[config.mk]
export PLATFORM = ihp-sg13g2
export DESIGN_NAME = or_gate_rr_arb
export DESIGN_NICKNAME = d
export VERILOG_FILES = /design/src/rtl/or_gate_arb_pkg.sv /design/src/rtl/or_gate_rr_pick.sv /design/src/rtl/or_gate_rr_arb.sv
export SDC_FILE = /design/constraint.sdc
export NUM_CORES = 1
export LEC_CHECK = 0
export ABC_AREA = 1
export ABC_CLOCK_PERIOD_IN_PS = 2150
export BUFFER_PORTS_ARGS = -buffer_cell sg13g2_buf_2
export CORE_MARGIN = 30
export CORE_UTILIZATION = 40
export CTS_CLUSTER_DIAMETER = 60
export DETAILED_ROUTE_END_ITERATION = 8
export PLACE_DENSITY = 0.76
export SYNTH_ARGS = -nofsm -noshare
export SYNTH_HDL_FRONTEND = slang
export SYNTH_HIERARCHICAL = 1
export SYNTH_SLANG_ARGS = --single-unit
[constraint.sdc]
create_clock -name clk -period 2.15 [get_ports clk]
set_input_delay 0.3225 -clock clk [delete_from_list [all_inputs] [get_ports clk]]
set_output_delay 0.3225 -clock clk [all_outputs]
set_load 0.005 [all_outputs]
[src/rtl/or_gate_arb_pkg.sv]
// Shared definitions for the round-robin OR-combine arbiter.
//   clog2_min1 : index width helper, never returns less than 1 bit
//   DEF_*      : default parameter values for the arbiter top
//   id_t       : requester index type for the default requester count
package or_gate_arb_pkg;

    localparam int DEF_NUM      = 4;
    localparam int DEF_BITS     = 32;
    localparam int DEF_CNT_BITS = 16;

    // A single requester still needs a 1-bit index field.
    function automatic int clog2_min1(input int n);
        return (n <= 2) ? 1 : $clog2(n);
    endfunction

    typedef logic [clog2_min1(DEF_NUM)-1:0] id_t;

endpackage

[src/rtl/or_gate_rr_pick.sv]
// Combinational round-robin picker.
//   req    : per-requester request bits
//   ptr    : index where the search starts (highest priority)
//   grant  : one-hot grant, zero when no request is set
//   gnt_id : index of the granted requester (0 when none)
//   any    : at least one request is set
module or_gate_rr_pick
    import or_gate_arb_pkg::*;
#(
    parameter int num  = DEF_NUM,
    parameter int id_w = clog2_min1(num)
) (
    input  logic [num-1:0]  req,
    input  logic [id_w-1:0] ptr,
    output logic [num-1:0]  grant,
    output logic [id_w-1:0] gnt_id,
    output logic            any
);

    logic [num-1:0] rot;
    int             sel;

    // Duplicating req and shifting by ptr puts the requester at ptr in bit 0
    // and the wrapped-around ones above it, so a plain lowest-bit priority
    // encode implements the circular search. The scan runs downward so the
    // last hit is the lowest set bit.
    always_comb begin
        rot = num'({req, req} >> ptr);
        any = 1'b0;
        sel = 0;
        for (int j = num - 1; j >= 0; j--) begin
            if (rot[j]) begin
                any = 1'b1;
                sel = int'(ptr) + j;
            end
        end
        if (sel >= num) begin
            sel = sel - num;
        end
        gnt_id = id_w'(sel);
        grant  = any ? (num'(1) << gnt_id) : '0;
    end

endmodule

[src/rtl/or_gate_rr_arb.sv]
// Round-robin arbiter sharing one registered OR-combine stage.
//   clk, rst_n : clock, asynchronous active-low reset
//   in_valid   : per-requester valid
//   in_w, in_r : per-requester word pair, requester k at [k*bits +: bits]
//   in_ready   : one-hot (or zero) acceptance strobe back to requesters
//   out_valid  : output register holds a result
//   out_ready  : downstream consumer accepts the result
//   out_data   : in_w[k] | in_r[k] of the granted requester, registered
//   out_id     : index k that produced out_data
//   xfer_cnt   : wrapping count of accepted input transfers
module or_gate_rr_arb
    import or_gate_arb_pkg::*;
#(
    parameter int num      = DEF_NUM,
    parameter int bits     = DEF_BITS,
    parameter int cnt_bits = DEF_CNT_BITS
) (
    input  logic                       clk,
    input  logic                       rst_n,
    input  logic [num-1:0]             in_valid,
    input  logic [num*bits-1:0]        in_w,
    input  logic [num*bits-1:0]        in_r,
    output logic [num-1:0]             in_ready,
    output logic                       out_valid,
    input  logic                       out_ready,
    output logic [bits-1:0]            out_data,
    output logic [clog2_min1(num)-1:0] out_id,
    output logic [cnt_bits-1:0]        xfer_cnt
);

    localparam int id_w = clog2_min1(num);

    logic [id_w-1:0] ptr;
    logic [num-1:0]  grant;
    logic [id_w-1:0] gnt_id;
    logic            any;
    logic            load;
    logic            xfer;
    logic [bits-1:0] sel_w;
    logic [bits-1:0] sel_r;

    or_gate_rr_pick #(
        .num  (num),
        .id_w (id_w)
    ) u_pick (
        .req    (in_valid),
        .ptr    (ptr),
        .grant  (grant),
        .gnt_id (gnt_id),
        .any    (any)
    );

    // rst_n is folded in so no requester sees ready while reset is held,
    // even though the cleared output register would otherwise allow a load.
    always_comb begin
        load     = rst_n && (!out_valid || out_ready);
        in_ready = grant & {num{load}};
        xfer     = any && load;
        sel_w    = in_w[int'(gnt_id)*bits +: bits];
        sel_r    = in_r[int'(gnt_id)*bits +: bits];
    end

    always_ff @(posedge clk or negedge rst_n) begin
        if (!rst_n) begin
            out_valid <= 1'b0;
            out_data  <= '0;
            out_id    <= '0;
            xfer_cnt  <= '0;
            ptr       <= '0;
        end else if (xfer) begin
            out_valid <= 1'b1;
            out_data  <= sel_w | sel_r;
            out_id    <= gnt_id;
            xfer_cnt  <= xfer_cnt + cnt_bits'(1);
            ptr       <= (gnt_id == id_w'(num - 1)) ? '0 : gnt_id + id_w'(1);
        end else if (out_ready) begin
            out_valid <= 1'b0;
        end
    end

endmodule

==> qor.txt, run 1 <==
Slew Viols, Final: 0
worst relative slew slack: 89.0%
hold path depth: 2
clock power share: 6.8%
Layout area overhead: 50.7%
total power divided by cell area: 538 nW/um^2
Inst Count DP: 858
ANT nets after route: 0
CP startpoint: ptr[1]
Crit Path Max Fanout: 8
Core Box Area: 15800 sq um
most numerous cell in the Yosys netlist: nand2_1
Die H: 187 microns
Reg clk slew, reported paths: 0.05 ns
Metal2 Track Usage GR: 23.2%
r2r endpoint: out_data[26]
Crit path top cell by count: nand3_1
Reg2Reg Depth: 13
Clock Latency Late Sink: 0.23 ns
Port Buf Inserts: 317
Psw: 2.06 mW
worst setup margin: 0.229 ns
Yosys warning count: 4
worst stage delay on the critical path: 0.27 ns
GRT busiest layer: Metal2
Site Rows: 33
combinational fraction of design power: 54.0%
top cell type's share of synthesized area: 40.1%
crit path launch type: flop
Min-Delay Path Class: in -> reg
post-synth cell types: 23
sequential element share of the synthesized area: 40.1%
mean number of vias per cell: 5.44
area post-placement: 9560 sq um
DRT Metal2 WL: 13500 microns
syn nets: 773
Setup TNS: 0 ns
DRT iter0 DRCs: 265
worst vdd ir: 8.56 mV
Post-Syn Instances: 510
Well Taps: 0
leak pwr: 434 nW
effective utilization at floorplan: 40.9%
post-layout min period: 1.92 ns
routed wire length per instance: 32.0 microns
crit path capture type: flop
worst slew pin tran: 0.275 ns
Post-synth top flop: dfrbpq_1
cell breakdown of the critical path: inv_1 > nand3_1 > nand2_2 > nand2_2 > nand3_1 > a21oi_2 > buf_8 > buf_1 > buf_1 > nor3_1 > o21ai_1 > nand3_1 > o21ai_1
Sw Share: 39.3%
Metal4 Use GR: 0.493%
Internal Power: 3.18 mW
initial antenna violation count: 0
Post-CTS Hold Fix Bufs: 0
gr usage total: 10.1%
Finished Layout Cells: 874
Yosys top cell by area: dfrbpq_1
Num CTS Buffers: 9
via count of the first global-routing pass: 4923
RSZ-0062 raised after global routing: false
Metal3 Usage GRT: 17.5%
crit path to: out_data[26]
fmax: 520 MHz
fin area: 9750 sq um
synthesized area: 6470 sq um
first-pass GRT wire length: 38800 microns
share of layout cells above drive strength 1: 40.3%
Synth top cells by count: nand2_1, nor2_1, o21ai_1, nor3_1, dfrbpq_1
final hold violations: 0
CP required: 2.24 ns
nets@finish: 1136
antenna cells: 0
Remaining DRCs: 0
ranking of synthesized cells by area: dfrbpq_1, nand2_1, o21ai_1, nor3_1, nor2_1
Metal4 wire len: 979 microns
DR pass1 iterations: 5
Fillers: 905
Vias: 4757
RR Startpoint: ptr[1]
post-DP HPWL: 25200 microns
H-Tree Depth: 3
synthesized flop and latch total: 53
maximum clock insertion buffer count: 2
skew final: 0.00463 ns
final worst-path cycle share: 89.4%
Arr. time, crit path: 2.01 ns
Die Footprint: 35000 sq um
status: finished clean
setup violation total in the final timing report: 0
Root Driver: buf_4
GR Overflow Total: 0
CTS tree: built
die width: 187 microns
reg2reg setup slack: 0.23 ns
CTS sink cnt: 53
largest net degree at the start of global routing: 9
crit path max-delay cell type: dfrbpq_1
Reg power frac: 39.2%
Metal3 WL: 13400 microns
DP Worst Slack: 0.112 ns
max-cap check violation count: 0
WS Path Type: reg -> reg
RD Place Congestion: 0.663
# IOs: 318
max-fanout violation count: 0
Post-Syn Area per Cell: 12.7 sq um
WL final: 27900 microns
## power by group through the flow
stage	clock network (mW)	logic (mW)	registers, mW
final	0.357	2.83	2.06
after global routing	0.402	3.13	2.09
after CTS	0.373	2.77	2.06
after detailed placement	0	2.77	2.07
after global placement	0	2.69	2.06
after floorplan	0	1.49	2.05
## worst max-delay path: cells and delay by family (launching register included)
family,cells,cell delay (ns)
buf+inv,4,0.57
simple gates,6,0.56
compound gates,3,0.39
flops,1,0.27
## metal layers
metal	vias up	part of all wire (%)
Metal5	-	0.16
Metal2	2122	48
Metal4	2	3.5
Metal3	160	48
Metal1	2473	-
## through the flow
stage	hold slack (ns)	power, mW	util, %
detailed placement	0.278	4.84	60.5
floorplan	0.268	3.54	-
CTS	0.244	5.20	61.4
global placement	0.272	4.74	60.5
finish	0.258	5.24	61.7
global route	0.236	5.62	61.7
## how the worst min path moves through the flow
stage | to | start | slack, ns
4_1_cts | out_valid | out_ready | 0.24
3_3_place_gp | xfer_cnt[15] | xfer_cnt[15] | 0.27
5_1_grt | out_valid | out_ready | 0.24
2_1_floorplan | xfer_cnt[15] | xfer_cnt[15] | 0.27
6_report | out_valid | out_ready | 0.26
3_5_place_dp | xfer_cnt[15] | xfer_cnt[15] | 0.28
## sequential cells by signal (all words and copies together) (netlist names)
signal / count
out_id: 2
xfer_cnt: 16
out_data: 32
ptr: 2
out_valid: 1
## what timing repair did
action / 4_1_cts / 5_1_grt
endpoints found under the hold margin: 0 / 0
setup endpoints to repair: 0 / 16
resized for setup: 0 / 1
setup buffers: 0 / 4
## cells by family after synthesis
kind of cell              Yosys count  share of synthesized area (%)
xor gates and xnor gates           12                           2.69
buffers and inverters              42                           4.85
AOI/OAI and AO/OA                  78                           11.1
and+or+nand+nor                   325                           41.3
DFF                                53                           40.1
## layout make-up
type	instances	area, sq um	area share [%]
clock inverters	3	16.3	0.167
inverters	17	116	1.19
multi-input cells	415	3560	36.5
flip-flops and latches	53	2600	26.6
clock buffers	9	131	1.34
repair buffers	377	3330	34.1
## layout by cell type (no fill, tap or decap), drive strengths merged
cell type  netlist  final
dfrbpq          53     53
xnor2            8      8
nand2          127    127
nand2b           1      1
nor3            68     68
nor2            73     73
a21o             1      1
xor2             4      4
buf             25    386
nand3           40     40
nand4            2      2
and2             1      1
nor2b           13     13
a21oi            5      5
o21ai           72     72
inv             17     20
Note: power is estimated with default switching activity, not from simulation.
==> run 2, diff against run 1 <==
--- a/config.mk
+++ b/config.mk
@@ -12,6 +12,7 @@
 export CORE_UTILIZATION = 40
 export CTS_CLUSTER_DIAMETER = 60
 export DETAILED_ROUTE_END_ITERATION = 8
+export MAX_ROUTING_LAYER = Metal4
 export PLACE_DENSITY = 0.76
 export SYNTH_ARGS = -nofsm -noshare
 export SYNTH_HDL_FRONTEND = slang
==> run 2 against run 1 <==
Against the previous run:
- combinational power about the same
- critical path depth did not move
- core utilization about the same
- first-iteration DRC count is 4.2% lower
- die area unchanged
- routed wire length hardly changed
- design area about the same
- worst hold slack got worse by 0.0017 ns
- clock power hardly changed
- clock-buffer cell count stayed put
==> qor.txt, run 2 (synthesized netlist as in run 1, its figures left out) <==
post-layout min period: 1.92 ns
crit path capture type: flop
Arr. time, crit path: 2.02 ns
DR pass1 iterations: 4
share of layout cells above drive strength 1: 40.3%
area post-placement: 9560 sq um
Largest register FFs: 32
Hold Slack: 0.256 ns
Die Footprint: 35000 sq um
Well Taps: 0
status: finished clean
min-delay src: out_ready
ANT nets after route: 0
CTS sink cnt: 53
RSZ-0062 raised after global routing: false
Psw: 2.06 mW
Internal Power: 3.16 mW
maximum clock insertion buffer count: 2
# IOs: 318
mean number of vias per cell: 5.45
clock power share: 6.9%
RD Place Congestion: 0.844
max-fanout violation count: 0
worst slew pin tran: 0.274 ns
Reg clk slew, reported paths: 0.05 ns
Slew Viols, Final: 0
first-pass GRT wire length: 39000 microns
CTS tree: built
largest net degree at the start of global routing: 9
skew final: 0.00301 ns
die width: 187 microns
final hold violations: 0
Layout area overhead: 50.6%
Core Box Area: 15800 sq um
RR Startpoint: ptr[1]
Setup TNS: 0 ns
worst vdd ir: 9.47 mV
Die H: 187 microns
Remaining DRCs: 0
WS Path Type: reg -> reg
via count of the first global-routing pass: 4967
leak pwr: 434 nW
routed wire length per instance: 31.9 microns
Inst Count DP: 858
CP required: 2.24 ns
commonest non-fill, non-tap cell in the layout: buf_2
Min-Delay Path Class: in -> reg
Metal3 WL: 13500 microns
Sw Share: 39.4%
antenna cells: 0
total power divided by cell area: 536 nW/um^2
largest reg by FF count: out_data
max-cap check violation count: 0
DRT Metal2 WL: 13500 microns
nets@finish: 1137
initial antenna violation count: 0
fin area: 9750 sq um
final worst-path cycle share: 89.4%
crit path launch type: flop
combinational fraction of design power: 53.8%
Site Rows: 33
gr usage total: 14.1%
setup violation total in the final timing report: 0
Num CTS Buffers: 9
Metal4 wire len: 926 microns
effective utilization at floorplan: 40.9%
GR Overflow Total: 0
post-DP HPWL: 25200 microns
DRT iter0 DRCs: 254
Root Driver: buf_4
Crit Path Max Fanout: 8
worst relative slew slack: 89.1%
WL final: 27900 microns
Post-CTS Hold Fix Bufs: 0
Top Registers: out_data x32, xfer_cnt x16
CP startpoint: ptr[1]
Reg power frac: 39.4%
H-Tree Depth: 3
fmax: 520 MHz
Port Buf Inserts: 317
commonest non-fill, non-tap cells in the layout: buf_2, nand2_1, nor2_1
Clock Latency Late Sink: 0.23 ns
Finished Layout Cells: 875
Vias: 4768
-- run 2: layout make-up --
cell class              count  area (sq um)
clock inverters             3          16.3
multi-input cells         415          3560
clock buffers               9           131
repair buffers            378          3320
inverters                  17           116
flip-flops and latches     53          2600
fillers                   906          6060
-- run 2: path summary, 6_finish.rpt --
path                                end  slack, ns  cells after the start
min reg2reg                xfer_cnt[15]       0.29                      1
max                        out_data[26]       0.23                     13
max in group asynchronous   xfer_cnt[2]       1.05                      4
min                           out_valid       0.26                      2
min in group asynchronous  out_data[25]       0.34                      1
max reg2reg                out_data[26]       0.23                     13
-- run 2: power by group through the flow --
stage / combinational [mW] / clock (mW) / sequential [mW]
5_1_grt: 3.11 / 0.403 / 2.09
4_1_cts: 2.77 / 0.373 / 2.06
3_3_place_gp: 2.69 / 0 / 2.06
3_5_place_dp: 2.77 / 0 / 2.07
2_1_floorplan: 1.49 / 0 / 2.05
6_report: 2.81 / 0.360 / 2.06
-- run 2: worst max-delay path: stages (launching register included) --
cell and delay [ns]:
dfrbpq_1 0.26, inv_1 0.11, nand3_1 0.09, nand2_2 0.08, nand2_2 0.06, nand3_1 0.12
a21oi_2 0.15, buf_2 0.14, buf_1 0.17, buf_1 0.19, nor3_1 0.09, o21ai_1 0.11
nand3_1 0.11, o21ai_1 0.11
-- run 2: metrics by stage --
step	utilization, %	setup WS [ns]	power (mW)
detailed placement	60.5	0.112	4.84
floorplan	-	0.542	3.54
global placement	60.5	0.191	4.74
CTS	61.4	0.126	5.20
finish	61.7	0.227	5.23
global route	61.7	0.0358	5.60
-- run 2: routing by layer --
layer   part of all wire (%)  up-vias  GRT usage (%)
Metal1                     -     2473              -
Metal2                    48     2150           23.2
Metal3                    48      145           17.5
Metal4                   3.3        0          0.481
Metal5                     0        -              -
-- run 2: repair_timing --
item,CTS,global route
endpoints found under the setup margin,0,17
gates resized for setup,0,2
setup buffers,0,5
==> run 3, diff against run 2 <==
--- a/config.mk
+++ b/config.mk
@@ -14,6 +14,7 @@
 export DETAILED_ROUTE_END_ITERATION = 8
 export MAX_ROUTING_LAYER = Metal4
 export PLACE_DENSITY = 0.76
+export REMOVE_ABC_BUFFERS = 1
 export SYNTH_ARGS = -nofsm -noshare
 export SYNTH_HDL_FRONTEND = slang
 export SYNTH_HIERARCHICAL = 1
==> run 3 against run 2 <==
Against the previous run:
- clock skew up 0.0021 ns
- worst hold slack worse by 0.028 ns
- flip-flop and latch count unchanged
- register-to-register slack about the same
- global-route usage down 0.27 points
- critical path depth up 1
- final cell count down 1.0%
- via count down 3.5%
- first-iteration DRC count up 1.6%
- non-clock buffer count down 9
==> qor.txt, run 3 (synthesized netlist as in run 1, its figures left out) <==
Slew Viols, Final: 0
antenna cells: 0
setup violation total in the final timing report: 0
reg2reg setup slack: 0.22 ns
post-DP HPWL: 24400 microns
worst vdd ir: 6.57 mV
Arr. time, crit path: 2.04 ns
crit path capture type: flop
Metal4 wire len: 810 microns
CTS sink cnt: 53
DP Worst Slack: 0.191 ns
RSZ-0062 raised after global routing: false
Root Driver: buf_4
RD Place Congestion: 0.821
CP startpoint: ptr[0]
via count of the first global-routing pass: 4839
crit path to: out_data[18]
DR pass1 iterations: 4
status: finished clean
leak pwr: 440 nW
nets@finish: 1128
ANT nets after route: 0
Min-Delay Path Class: in -> reg
top sig layer: Metal4
Reg area: 2600 sq um
H-Tree Depth: 3
Total Power Consumption: 5.22 mW
largest reg by FF count: out_data
fmax: 519 MHz
Port Buf Inserts: 317
Crit Path Max Fanout: 8
Clock Latency Late Sink: 0.24 ns
GR Overflow Total: 0
Reg clk slew, reported paths: 0.05 ns
skew final: 0.00515 ns
final worst-path cycle share: 89.6%
final hold violations: 0
CP required: 2.26 ns
commonest non-fill, non-tap cells in the layout: buf_2, nand2_1, nor2_1
max-cap check violation count: 0
routed wire length per instance: 31.3 microns
die width: 187 microns
first-pass GRT wire length: 38300 microns
Core Box Area: 15800 sq um
total power divided by cell area: 537 nW/um^2
Largest register FFs: 32
Vias: 4600
initial antenna violation count: 0
gr usage total: 13.8%
r2r endpoint: out_data[18]
post-layout min period: 1.93 ns
Remaining DRCs: 0
Reg2Reg Depth: 14
max-fanout violation count: 0
DRT Metal2 WL: 14000 microns
largest net degree at the start of global routing: 9
CTS tree: built
share of layout cells above drive strength 1: 41.7%
# IOs: 318
multi-input logic area: 3570 sq um
Die H: 187 microns
DRT iter0 DRCs: 258
mean number of vias per cell: 5.31
effective utilization at floorplan: 40.9%
Well Taps: 0
Num CTS Buffers: 9
commonest non-fill, non-tap cell in the layout: buf_2
WS Path Type: reg -> reg
Die Footprint: 35000 sq um
worst setup margin: 0.223 ns
worst slew pin tran: 0.250 ns
Layout area overhead: 50.0%
WL final: 27100 microns
Metal3 WL: 12300 microns
RR Startpoint: ptr[0]
crit path launch type: flop
Site Rows: 33
maximum clock insertion buffer count: 2
worst relative slew slack: 90.0%
Top Registers: out_data x32, xfer_cnt x16
Fillers: 895
[run 3: power breakdown]
part	total [mW]	internal [mW]	switching, mW
clock network	0.374	0.159	0.215
registers	2.05	1.88	0.169
logic	2.79	1.12	1.67
[run 3: how the worst min path moves through the flow]
stage,cells after the start,to,slack (ns),startpoint
6_report,2,out_valid,0.23,out_ready
5_1_grt,2,out_valid,0.21,out_ready
4_1_cts,2,out_valid,0.22,out_ready
3_5_place_dp,2,out_data[22],0.28,out_data[22]
3_3_place_gp,1,xfer_cnt[15],0.28,xfer_cnt[15]
2_1_floorplan,1,xfer_cnt[15],0.27,xfer_cnt[15]
[run 3: metal layers]
layer   GRT usage [%]  vias to the layer above
Metal1              -                     2453
Metal2           24.1                     2029
Metal3           16.2                      118
Metal4          0.407                        0
Metal5              -                        -
[run 3: stage by stage]
stage	area [sq um]	util (%)	cells	TNS, ns	hold slack, ns
floorplan	6270	-	485	-17.30	0.268
detailed placement	9530	60.3	852	0	0.280
CTS	9680	61.2	864	0	0.215
global route	9710	61.4	866	0	0.212
global placement	9530	60.3	852	0	0.275
finish	9710	61.4	866	0	0.228
[run 3: area by class of cell]
class | count | share of cell area (%)
repair buffers | 369 | 33.8
clock inverters | 3 | 0.168
inverters | 17 | 1.20
multi-input cells | 415 | 36.8
flip-flops and latches | 53 | 26.8
clock buffers | 9 | 1.35
[run 3: repair_timing]
| action | 4_1_cts | 5_1_grt |
|---|---|---|
| endpoints found under the setup margin | 0 | 13 |
| setup buffers | 0 | 2 |
| resized for setup | 0 | 4 |
| hold buffers | 0 | 0 |
| endpoints found under the hold margin | 0 | 0 |
[run 3: critical path, cell delays in order, from the launching register on]
cell	delay (ns)
dfrbpq_2	0.24
buf_1	0.13
nand2_1	0.10
nand3_1	0.07
nand2_2	0.08
nand2_1	0.06
nand3_1	0.13
a21oi_2	0.12
buf_2	0.11
buf_1	0.17
buf_1	0.20
nor3_1	0.09
o21ai_1	0.12
nand3_1	0.09
o21ai_1	0.09
